===== config.mk =====
export PLATFORM = ihp-sg13g2
export DESIGN_NAME = axi_4_lite_arb
export DESIGN_NICKNAME = d
export VERILOG_FILES = /design/src/rtl/axi_4_lite_arb.sv
export SDC_FILE = /design/constraint.sdc
export NUM_CORES = 1
export LEC_CHECK = 0
export ABC_CLOCK_PERIOD_IN_PS = 1300
export BUFFER_PORTS_ARGS = -buffer_cell sg13g2_buf_1
export CAP_MARGIN = 25
export CORE_UTILIZATION = 49
export DETAILED_ROUTE_END_ITERATION = 6
export MAX_ROUTING_LAYER = Metal4
export PLACE_DENSITY_LB_ADDON = 0.2
export SYNTH_ARGS = -nofsm -noshare
export SYNTH_HDL_FRONTEND = slang
export SYNTH_SLANG_ARGS = --single-unit

===== constraint.sdc =====
create_clock -name M_AXI_ACLK -period 1.3 [get_ports M_AXI_ACLK]
set_input_delay 0.195 -clock M_AXI_ACLK [delete_from_list [all_inputs] [get_ports M_AXI_ACLK]]
set_output_delay 0.195 -clock M_AXI_ACLK [all_outputs]
set_load 0.02 [all_outputs]

===== src/rtl/axi_4_lite_arb.sv =====
`default_nettype none
// ============================================================================
// Module : axi_4_lite_arb
// Brief  : Two-requester arbiter sequencing single-word commands onto one
//          AXI4-Lite master port. Define AXI_ARB_FIXED_PRIO_EN for fixed
//          priority (requester 0 wins); default is round-robin.
// Rev    : 1.0 - initial release
// ============================================================================
module axi_4_lite_arb #(
  parameter int ADDR_WIDTH = 32,
  parameter int DATA_WIDTH = 32,
  parameter int STRB_WIDTH = DATA_WIDTH / 8
) (
  input  logic                    M_AXI_ACLK,
  input  logic                    M_AXI_ARESET,
  input  logic [1:0]              REQ_VALID,
  output logic [1:0]              REQ_READY,
  input  logic [1:0]              REQ_WE,
  input  logic [2*ADDR_WIDTH-1:0] REQ_ADDR,
  input  logic [2*DATA_WIDTH-1:0] REQ_WDATA,
  input  logic [2*STRB_WIDTH-1:0] REQ_WSTRB,
  output logic [1:0]              RSP_VALID,
  output logic [DATA_WIDTH-1:0]   RSP_RDATA,
  output logic [1:0]              RSP_RESP,
  output logic                    M_AXI_AWVALID,
  input  logic                    M_AXI_AWREADY,
  output logic [ADDR_WIDTH-1:0]   M_AXI_AWADDR,
  output logic [2:0]              M_AXI_AWPROT,
  output logic                    M_AXI_WVALID,
  input  logic                    M_AXI_WREADY,
  output logic [DATA_WIDTH-1:0]   M_AXI_WDATA,
  output logic [STRB_WIDTH-1:0]   M_AXI_WSTRB,
  input  logic                    M_AXI_BVALID,
  output logic                    M_AXI_BREADY,
  input  logic [1:0]              M_AXI_BRESP,
  output logic                    M_AXI_ARVALID,
  input  logic                    M_AXI_ARREADY,
  output logic [ADDR_WIDTH-1:0]   M_AXI_ARADDR,
  output logic [2:0]              M_AXI_ARPROT,
  input  logic                    M_AXI_RVALID,
  output logic                    M_AXI_RREADY,
  input  logic [DATA_WIDTH-1:0]   M_AXI_RDATA,
  input  logic [1:0]              M_AXI_RRESP
);

  typedef enum logic [2:0] {
    IDLE    = 3'd0,
    WR_AW_W = 3'd1,
    WR_B    = 3'd2,
    RD_AR   = 3'd3,
    RD_R    = 3'd4,
    RESP    = 3'd5
  } state_t;

  state_t                r_state;
  state_t                w_next;
  logic                  r_grant;
  logic                  r_last_grant;
  logic [ADDR_WIDTH-1:0] r_addr;
  logic [DATA_WIDTH-1:0] r_wdata;
  logic [STRB_WIDTH-1:0] r_wstrb;
  logic                  r_awvalid;
  logic                  r_wvalid;
  logic                  r_arvalid;
  logic [DATA_WIDTH-1:0] r_rdata;
  logic [1:0]            r_resp;

  logic                  w_grant;
  logic                  w_accept;
  logic                  w_we;
  logic [ADDR_WIDTH-1:0] w_addr;
  logic [DATA_WIDTH-1:0] w_wdata;
  logic [STRB_WIDTH-1:0] w_wstrb;

  always_comb begin
`ifdef AXI_ARB_FIXED_PRIO_EN
    w_grant = ~REQ_VALID[0];
`else
    // Under contention the requester that did not win last time goes next.
    if (&REQ_VALID)
      w_grant = ~r_last_grant;
    else
      w_grant = REQ_VALID[1] & ~REQ_VALID[0];
`endif
  end

  assign w_accept = (r_state == IDLE) && (|REQ_VALID) && !M_AXI_ARESET;
  assign w_we     = w_grant ? REQ_WE[1] : REQ_WE[0];
  assign w_addr   = w_grant ? REQ_ADDR[2*ADDR_WIDTH-1:ADDR_WIDTH]   : REQ_ADDR[ADDR_WIDTH-1:0];
  assign w_wdata  = w_grant ? REQ_WDATA[2*DATA_WIDTH-1:DATA_WIDTH]  : REQ_WDATA[DATA_WIDTH-1:0];
  assign w_wstrb  = w_grant ? REQ_WSTRB[2*STRB_WIDTH-1:STRB_WIDTH]  : REQ_WSTRB[STRB_WIDTH-1:0];

  assign REQ_READY = w_accept ? (w_grant ? 2'b10 : 2'b01) : 2'b00;

  always_ff @(posedge M_AXI_ACLK) begin
    if (M_AXI_ARESET)
      r_state <= IDLE;
    else
      r_state <= w_next;
  end

  always_comb begin
    w_next = r_state;
    case (r_state)
      IDLE:    if (w_accept) w_next = w_we ? WR_AW_W : RD_AR;
      // A channel whose VALID is already low has completed its handshake.
      WR_AW_W: if ((!r_awvalid || M_AXI_AWREADY) && (!r_wvalid || M_AXI_WREADY))
                 w_next = WR_B;
      WR_B:    if (M_AXI_BVALID) w_next = RESP;
      RD_AR:   if (M_AXI_ARREADY) w_next = RD_R;
      RD_R:    if (M_AXI_RVALID) w_next = RESP;
      RESP:    w_next = IDLE;
      default: w_next = IDLE;
    endcase
  end

  always_ff @(posedge M_AXI_ACLK) begin
    if (M_AXI_ARESET) begin
      r_grant      <= 1'b0;
      r_last_grant <= 1'b1;
      r_addr       <= '0;
      r_wdata      <= '0;
      r_wstrb      <= '0;
      r_awvalid    <= 1'b0;
      r_wvalid     <= 1'b0;
      r_arvalid    <= 1'b0;
      r_rdata      <= '0;
      r_resp       <= 2'b00;
    end else begin
      if (w_accept) begin
        r_grant      <= w_grant;
        r_last_grant <= w_grant;
        r_addr       <= w_addr;
        r_wdata      <= w_wdata;
        r_wstrb      <= w_wstrb;
        r_awvalid    <= w_we;
        r_wvalid     <= w_we;
        r_arvalid    <= ~w_we;
        r_rdata      <= '0;
      end
      if (r_awvalid && M_AXI_AWREADY) r_awvalid <= 1'b0;
      if (r_wvalid && M_AXI_WREADY)   r_wvalid  <= 1'b0;
      if (r_arvalid && M_AXI_ARREADY) r_arvalid <= 1'b0;
      if ((r_state == WR_B) && M_AXI_BVALID)
        r_resp <= M_AXI_BRESP;
      if ((r_state == RD_R) && M_AXI_RVALID) begin
        r_rdata <= M_AXI_RDATA;
        r_resp  <= M_AXI_RRESP;
      end
    end
  end

  assign M_AXI_AWVALID = r_awvalid;
  assign M_AXI_AWADDR  = r_addr;
  assign M_AXI_AWPROT  = 3'b000;
  assign M_AXI_WVALID  = r_wvalid;
  assign M_AXI_WDATA   = r_wdata;
  assign M_AXI_WSTRB   = r_wstrb;
  assign M_AXI_BREADY  = (r_state == WR_B);
  assign M_AXI_ARVALID = r_arvalid;
  assign M_AXI_ARADDR  = r_addr;
  assign M_AXI_ARPROT  = 3'b000;
  assign M_AXI_RREADY  = (r_state == RD_R);

  assign RSP_VALID = (r_state == RESP) ? (r_grant ? 2'b10 : 2'b01) : 2'b00;
  assign RSP_RDATA = r_rdata;
  assign RSP_RESP  = r_resp;

endmodule
`default_nettype wire

==> results.yml, run 1 <==
logic_synthesis:
  yosys.area_share.simple_pct: 31.2
  synth_xor_area_share_pct: 0
  syn_avg_cell_area_sq_um: 15.0
  ys_seq_elements: 110
  syn_inst: 796
  synthMuxAreaShare_pct: 0.152
  syn_area_sq_um: 11900
  synth-compound-area-share_pct: 9.38
  synth_comb_area_leader: "simple AND/OR/NAND/NOR gates"
  synth_warnings: 1
  yosysUniqueCellTypes: 30
  yosysSeqAreaShare_pct: 45.2
die:
  coreArea_sq_um: 23500
  ioPinCount: 332
  fp.dieW_um: 191
  num_tap_cells: 0
  initial_utilization_pct: 50.7
  fp.dieH_um: 191
  dieArea_sq_um: 36500
  row_count: 40
final_layout:
  diodes: 0
  fin_area_sq_um: 15900
  layout_commonest_cell: "buf_1"
  layout_common_cells: "422 x buf_1, 111 x a21oi_1, 110 x tiehi"
  stdcell_count: 1281
  layout.nets: 1464
  post-route-util_pct: 67.8
  syn_to_final_growth_pct: 33.8
  layout-drive-gt1-share_pct: 7.65
run_status:
  outcome: "finished with violations"
  violations: "max-fanout violations"
cts:
  ctsHoldBuffers: 0
  clock_sinks: 110
  cts_tree: "built"
  clk_latency_ns: 0.31
  clk_pin_slew_ns: 0.03
  cts_buffers: 17
  cts_buffer_depth: 2
  clockRootBuffer: "buf_8"
  h-tree-depth: 4
timing:
  fin_setup_tns_ns: 0
  worst_pin_slew_ns: 0.190
  hold-worst-slack_ns: 0.0509
  finalSetupViolCount: 0
  fmaxAchievable_ghz: 0.806
  max-slew-margin-rel_pct: 92.4
  clock_skew_ns: 0.0205
  drv_fanout: 1
  finalHoldViolations: 0
  rsz0062_at_grt: "true"
  maxSlewViolCount: 0
  min_period_ns: 1.24
  layout_worst_path_cycle_share_pct: 95.5
detailed_routing:
  viasPerCell: 5.15
  routedWlPerCell_um: 24.0
  wirelength_mm: 30.7
  drt-initial-drc-count: 360
  drcViolationCount: 0
  ant_nets: 0
  vias: 6598
  drt_first_pass_iters: 4
power_and_ir_drop:
  p_int_mw: 8.57
  combPwrFrac_pct: 27.4
  power.switching_mw: 3.11
  peakVddDrop_v: 0.00957
  switching_share_pct: 26.7
  power_density_nw_per_um2: 733
  p_leak_nw: 544
  p_clk_share_pct: 24.0
  pwr-share-seq_pct: 48.6
critical_path:
  critical_path_arrival_ns: 1.05
  cp_max_fo: 6
  reg2reg_slack_ns: 0.13
  rr_worst_depth: 8
  startpoint_type: "flip-flop"
  endpoint_kind: "output port"
  worstPathRequired_ns: 1.11
  critPathKind: "reg -> out"
global_route:
  grt_pass1_vias: 6973
  grt_usage_pct: 15.3
  grt_pass1_wl_mm: 46.6
  grt_overflow: 0
  antenna_found_initial: 0
  grt_max_degree: 17
place:
  place_area_sq_um: 14900
  hpwl_mm: 25.6
  gp_congestion: 0.729
  dp.cells: 1244
  portBuffers: 325
hold_path:
  hold_class: "in -> reg"
  min_delay_path_depth: 3
job:
  cap_violations: 0
## registers in the layout, indices dropped and copies added (netlist names)
| name | count |
|---|---|
| M_AXI_WSTRB | 4 |
| M_AXI_WVALID | 1 |
| M_AXI_ARADDR | 32 |
| RSP_RESP | 2 |
| M_AXI_ARVALID | 1 |
| r_grant | 1 |
| M_AXI_AWVALID | 1 |
| r_last_grant | 1 |
| RSP_RDATA | 32 |
| M_AXI_WDATA | 32 |
| r_state | 3 |
## through the flow
| step | setup slack (ns) | total power [mW] |
|---|---|---|
| floorplan | 0.265 | 7.93 |
| global placement | 0.0385 | 8.72 |
| detailed placement | 0.0206 | 8.78 |
| CTS | 0.00222 | 11.7 |
| global route | -0.0395 | 12.2 |
| finish | 0.0588 | 11.7 |
## worst max-delay path, cell delays in order (launching register included)
cell      delay [ns]
dfrbpq_2        0.21
nor2_2          0.09
and3_2          0.18
buf_8           0.08
and2_2          0.11
buf_8           0.08
## final cells by class
cell class / count / area, sq um
Inverter: 72 / 394
Sequential cell: 110 / 5390
Fill cell: 1265 / 7580
Multi-Input combinational cell: 499 / 4860
Timing Repair Buffer: 465 / 3690
Clock inverter: 2 / 10.9
Clock buffer: 17 / 749
Tie cell: 116 / 842
## cells by family after synthesis
logic type / count (synthesis)
AND/OR/NAND/NOR: 378
buffers and inverters: 185
AO/OA/AOI/OAI: 120
flip-flops: 110
other: 2
multiplexers: 1
## power groups by stage
stage                     Clock [mW]  Sequential [mW]  Combinational [mW]
after floorplan                    0             5.96                1.97
after global placement             0             5.71                3.01
after detailed placement           0             5.73                3.05
after CTS                       2.84             5.69                3.12
after global routing            2.97             5.73                3.53
final                           2.80             5.67                3.21
## path summary, 6_finish.rpt
kind | from | end
worst max-delay path | r_state[2] | REQ_READY[0]
worst min register to register | RSP_RDATA[18] | RSP_RDATA[18]
worst max register to register | r_state[2] | RSP_RDATA[26]
worst min-delay path | M_AXI_RDATA[7] | RSP_RDATA[7]
## routing by layer
metal	share of wire [%]	GRT usage [%]	routed length (um)
Metal2	53	27.7	16400
Metal4	2.2	0.110	679
Metal5	0	-	0
Metal3	45	17.5	13700
## Yosys cell counts (all sizes together)
| library cell | count | area share [%] |
|---|---|---|
| a21o | 2 | 0.21 |
| a21oi | 111 | 8.5 |
| a221oi | 4 | 0.49 |
| and2 | 6 | 0.46 |
| and3 | 73 | 7.8 |
| and4 | 2 | 0.24 |
| buf | 113 | 11 |
| dfrbpq | 110 | 45 |
| inv | 72 | 3.3 |
| mux2 | 1 | 0.15 |
| nand2 | 39 | 2.4 |
| nand2b | 5 | 0.38 |
| nand3 | 36 | 2.7 |
| nand3b | 2 | 0.21 |
| nand4 | 1 | 0.091 |
| nor2 | 73 | 4.5 |
| nor2b | 2 | 0.18 |
| nor3 | 136 | 12 |
| o21ai | 3 | 0.23 |
| or2 | 3 | 0.23 |
| tiehi | 1 | 0.061 |
| tielo | 1 | 0.061 |
## what timing repair did
item	in CTS	in global routing
setup endpoints to repair	2	44
gates resized for setup	8	19
setup buffers	7	11
pin swaps	4	5
Note: power is estimated with default switching activity, not from simulation.
==> inputs of run 2 (changes only) <==
Settings changed: ABC_AREA set to 1, CORE_UTILIZATION 49 to 47.
==> results.yml, run 2 <==
run_status:
  outcome: "finished with violations"
  violations: "max-fanout violations"
place:
  place_area_sq_um: 13600
  hpwl_mm: 23.1
  gp_congestion: 0.755
  portBuffers: 325
global_route:
  grt_pass1_vias: 6093
  grt_overflow: 0
  grt_usage_pct: 14.5
  grt_max_degree: 17
  antenna_found_initial: 0
  grt_pass1_wl_mm: 40.4
detailed_routing:
  routedWlPerCell_um: 23.2
  wirelength_mm: 26.7
  drt_first_pass_iters: 6
  viasPerCell: 4.86
  drcViolationCount: 0
  metal4_wirelength_um: 338
  drt-initial-drc-count: 251
  drt-metal2-wl_mm: 14.1
  ant_nets: 0
  vias: 5589
  dr_wl_metal3_mm: 12.3
logic_synthesis:
  syn_avg_cell_area_sq_um: 15.1
  syn_inst: 689
  yosysSeqAreaShare_pct: 51.8
  ys.flop_type: "dfrbpq_1"
  yosysTopAreaCell: "dfrbpq_1"
  syn_area_sq_um: 10400
  yosysMostFrequentCell: "nor2b_1"
  ys_seq_elements: 110
  synth_common_cells: "139 x nor2b_1, 110 x dfrbpq_1, 87 x nand2_1"
  synth_top_area_share_pct: 51.8
  ys_top_cells_by_area: "dfrbpq_1 52%, nor2b_1 12%, a21oi_1 6.8%"
  synth_warnings: 1
  yosysUniqueCellTypes: 23
cts:
  cts_buffer_depth: 2
  cts_buffers: 17
  clk_pin_slew_ns: 0.03
  clk_latency_ns: 0.29
  clockRootBuffer: "buf_8"
  cts_tree: "built"
  ctsHoldBuffers: 0
  clock_sinks: 110
  h-tree-depth: 4
die:
  num_tap_cells: 0
  coreArea_sq_um: 21300
  ioPinCount: 332
  fp.dieH_um: 184
  dieArea_sq_um: 33800
  initial_utilization_pct: 48.8
  fp.dieW_um: 184
  row_count: 38
critical_path:
  worstPathRequired_ns: 1.11
  critical_path_arrival_ns: 1.04
  critPathKind: "reg -> out"
  startpoint_type: "flip-flop"
  rr_worst_depth: 9
  cp_max_fo: 8
  r2r-start: "r_state[0]"
  reg2reg_to: "M_AXI_ARADDR[22]"
  reg2reg_slack_ns: 0.12
  endpoint_kind: "output port"
timing:
  maxSlewViolCount: 0
  min_period_ns: 1.24
  finalSetupViolCount: 0
  rsz0062_at_grt: "true"
  hold-worst-slack_ns: 0.0865
  worst_pin_slew_ns: 0.182
  clock_skew_ns: 0.00227
  max-slew-margin-rel_pct: 92.7
  drv_fanout: 1
  fmaxAchievable_ghz: 0.809
  layout_worst_path_cycle_share_pct: 95.1
  finalHoldViolations: 0
power_and_ir_drop:
  peakVddDrop_v: 0.0125
  p_leak_nw: 491
  power_density_nw_per_um2: 723
  power_mw: 10.4
final_layout:
  layout-drive-gt1-share_pct: 5.04
  syn_to_final_growth_pct: 38.5
  regArea_sq_um: 5390
  layout_commonest_cell: "buf_1"
  fillers: 1160
  diodes: 0
  layout.nets: 1333
  fin_area_sq_um: 14400
  multi_input_area_sq_um: 4160
  layout_common_cells: "389 x buf_1, 139 x nor2b_1, 110 x tiehi"
job:
  cap_violations: 0
hold_path:
  holdPathEnd: "M_AXI_WDATA[19]"
  hold_class: "in -> reg"
  hp-start: "M_AXI_ARESET"
  min_delay_path_depth: 2
==> run 2: layer usage <==
metal   up-vias  global-route usage (%)  share of wire, %
Metal5        -                       -                 0
Metal4        0                       0               1.3
Metal3       61                    17.3                46
Metal2     2408                    25.4                53
Metal1     3120                       -                 -
==> run 2: worst max-delay path by stage <==
stage / start / end / slack, ns / cells past startpoint
CTS: r_state[2] / REQ_READY[1] / 0.03 / 6
finish: r_last_grant / REQ_READY[1] / 0.06 / 6
detailed placement: REQ_VALID[0] / M_AXI_WDATA[8] / 0.06 / 9
global route: r_state[2] / M_AXI_WDATA[8] / -0.01 / 9
global placement: M_AXI_ARESET / M_AXI_ARADDR[22] / 0.11 / 8
floorplan: r_state[1] / r_last_grant / 0.33 / 8
==> run 2: layout make-up <==
cell class,count,area share (%)
clock buffer,17,5.20
multi-input combinational,476,28.9
clock inverter,2,0.0756
sequential,110,37.4
timing repair buffer,415,22.0
inverter,14,0.617
tie,116,5.84
==> run 2: timing repair <==
action	4_1_cts	5_1_grt
setup buffers	0	3
gates resized for setup	4	7
pin swaps	0	2
endpoints found under the setup margin	2	12
==> run 2: cell families after synthesis <==
| family | count (synthesis) | share of synthesized area, % |
|---|---|---|
| AND/OR/NAND/NOR | 296 | 23.6 |
| flip-flops | 110 | 51.8 |
| AO/OA/AOI/OAI | 180 | 16.3 |
| buffers and inverters | 101 | 8.18 |
| other | 2 | 0.140 |
==> run 2: report_power, final <==
part           internal [mW]  switching, mW  total (mW)
Sequential              5.17          0.168        5.34
Combinational          0.836           1.47        2.31
Clock                   1.85          0.926        2.77
==> run 2: critical path, stage by stage, from the launching register on <==
cell      delay (ns)
dfrbpq_1        0.20
nand2_1         0.06
nand2_2         0.09
buf_8           0.11
buf_4           0.09
nor2_2          0.07
buf_2           0.13
==> run 2: metrics by stage <==
| stage | worst slack (ns) | utilization [%] | instances | setup TNS [ns] |
|---|---|---|---|---|
| after floorplan | 0.326 | - | 803 | 0 |
| after global placement | 0.108 | 63.8 | 1129 | 0 |
| after detailed placement | 0.0625 | 63.8 | 1129 | 0 |
| after CTS | 0.0310 | 67.4 | 1147 | 0 |
| after global routing | -0.00962 | 67.6 | 1150 | -0.0201 |
| final | 0.0643 | 67.6 | 1150 | 0 |
==> inputs of run 3 (changes only) <==
Settings changed: CORE_UTILIZATION 47 to 45.
==> results.yml, run 3 (synthesis results as in run 2) <==
run_status:
  outcome: "finished with violations"
  violations: "max-fanout violations"
global_route:
  busiest_layer: "Metal2"
  use_metal3_pct: 16.8
  grt.metal2_usage_pct: 25.1
  grt_pass1_wl_mm: 40.8
  grt_util_metal4_pct: 0
  antenna_found_initial: 0
  grt_max_degree: 17
  grt_pass1_vias: 5999
  grt_overflow: 0
  grt_usage_pct: 14.2
timing:
  hold-worst-slack_ns: 0.0907
  min_period_ns: 1.20
  worst_pin_slew_ns: 0.217
  layout_worst_path_cycle_share_pct: 92.6
  rsz0062_at_grt: "false"
  setup_slack_ns: 0.0960
  clock_skew_ns: 0.00563
  fmaxAchievable_ghz: 0.831
  maxSlewViolCount: 0
  finalSetupViolCount: 0
  max-slew-margin-rel_pct: 91.4
  finalHoldViolations: 0
  fin_setup_tns_ns: 0
  drv_fanout: 1
critical_path:
  cp_max_fo: 6
  r2r-start: "r_state[0]"
  critical_path_arrival_ns: 1.01
  critPathKind: "reg -> out"
  startpoint_type: "flip-flop"
  rr_worst_depth: 9
  endpoint_kind: "output port"
  worstPathRequired_ns: 1.11
  cp-startpoint: "r_state[2]"
final_layout:
  layout.nets: 1335
  diodes: 0
  post-route-util_pct: 64.5
  layout_commonest_cell: "buf_1"
  layout_common_cells: "393 x buf_1, 139 x nor2b_1, 110 x tiehi"
  layout-drive-gt1-share_pct: 4.86
  syn_to_final_growth_pct: 38.6
die:
  dieArea_sq_um: 35000
  fp.dieW_um: 187
  coreArea_sq_um: 22400
  num_tap_cells: 0
  row_count: 39
  initial_utilization_pct: 46.5
  fp.dieH_um: 187
  ioPinCount: 332
power_and_ir_drop:
  p_leak_nw: 558
  power_density_nw_per_um2: 728
  peakVddDrop_v: 0.00510
detailed_routing:
  routedWlPerCell_um: 24.2
  vias: 5668
  drcViolationCount: 0
  ant_nets: 0
  drt-initial-drc-count: 260
  drt_first_pass_iters: 4
  viasPerCell: 4.92
  wirelength_mm: 27.9
cts:
  clk_pin_slew_ns: 0.03
  cts_buffer_depth: 2
  ctsHoldBuffers: 0
  clock_sinks: 110
  clk_latency_ns: 0.30
  cts_tree: "built"
  h-tree-depth: 4
  cts_buffers: 17
  clockRootBuffer: "buf_8"
hold_path:
  hp-start: "M_AXI_RDATA[10]"
  hold_class: "in -> reg"
  min_delay_path_depth: 3
place:
  hpwl_mm: 23.6
  gp_congestion: 0.745
  portBuffers: 325
  dp_slack_ns: 0.0700
job:
  cap_violations: 0
[run 3: through the flow]
stage          power (mW)  cell area, sq um  instances
5_1_grt              11.0             14400       1152
4_1_cts              10.5             14300       1149
3_3_place_gp         7.62             13600       1130
6_report             10.5             14400       1152
2_1_floorplan        6.89             11200        803
3_5_place_dp         7.65             13600       1130
[run 3: worst paths after layout]
kind / end / slack [ns]
hold reg to reg: M_AXI_WDATA[2] / 0.30
hold / removal: RSP_RDATA[10] / 0.09
setup / recovery: REQ_READY[1] / 0.1
setup reg to reg: RSP_RESP[0] / 0.11
[run 3: area by class of cell]
type	count	area [sq um]
Fill cell	1238	7940
Sequential cell	110	5390
Multi-Input combinational cell	476	4160
Timing Repair Buffer	417	3180
Tie cell	116	842
Clock buffer	17	749
Inverter	14	90.7
Clock inverter	2	10.9
[run 3: repair_timing]
item | in CTS | in global routing
hold endpoints to repair | 0 | 0
setup buffers | 1 | 3
endpoints found under the setup margin | 2 | 42
resized for setup | 4 | 12
cloned | 0 | 0
pin swaps | 0 | 3
[run 3: critical path, stage by stage, from the launching register on]
cell      delay (ns)
dfrbpq_2        0.20
inv_2           0.06
nand2_2         0.08
inv_2           0.04
nand2_2         0.11
nor2_2          0.12
buf_8           0.10
[run 3: layer usage]
layer / vias up / wire [um]
Metal5: - / 0
Metal1: 3122 / -
Metal2: 2474 / 14600
Metal4: 0 / 481
Metal3: 72 / 12800
[run 3: power by group]
group          internal, mW  total, mW  switching, mW
logic                 0.833       2.32           1.49
clock network          1.85       2.83          0.985
registers              5.17       5.34          0.166
total                  7.85       10.5           2.64
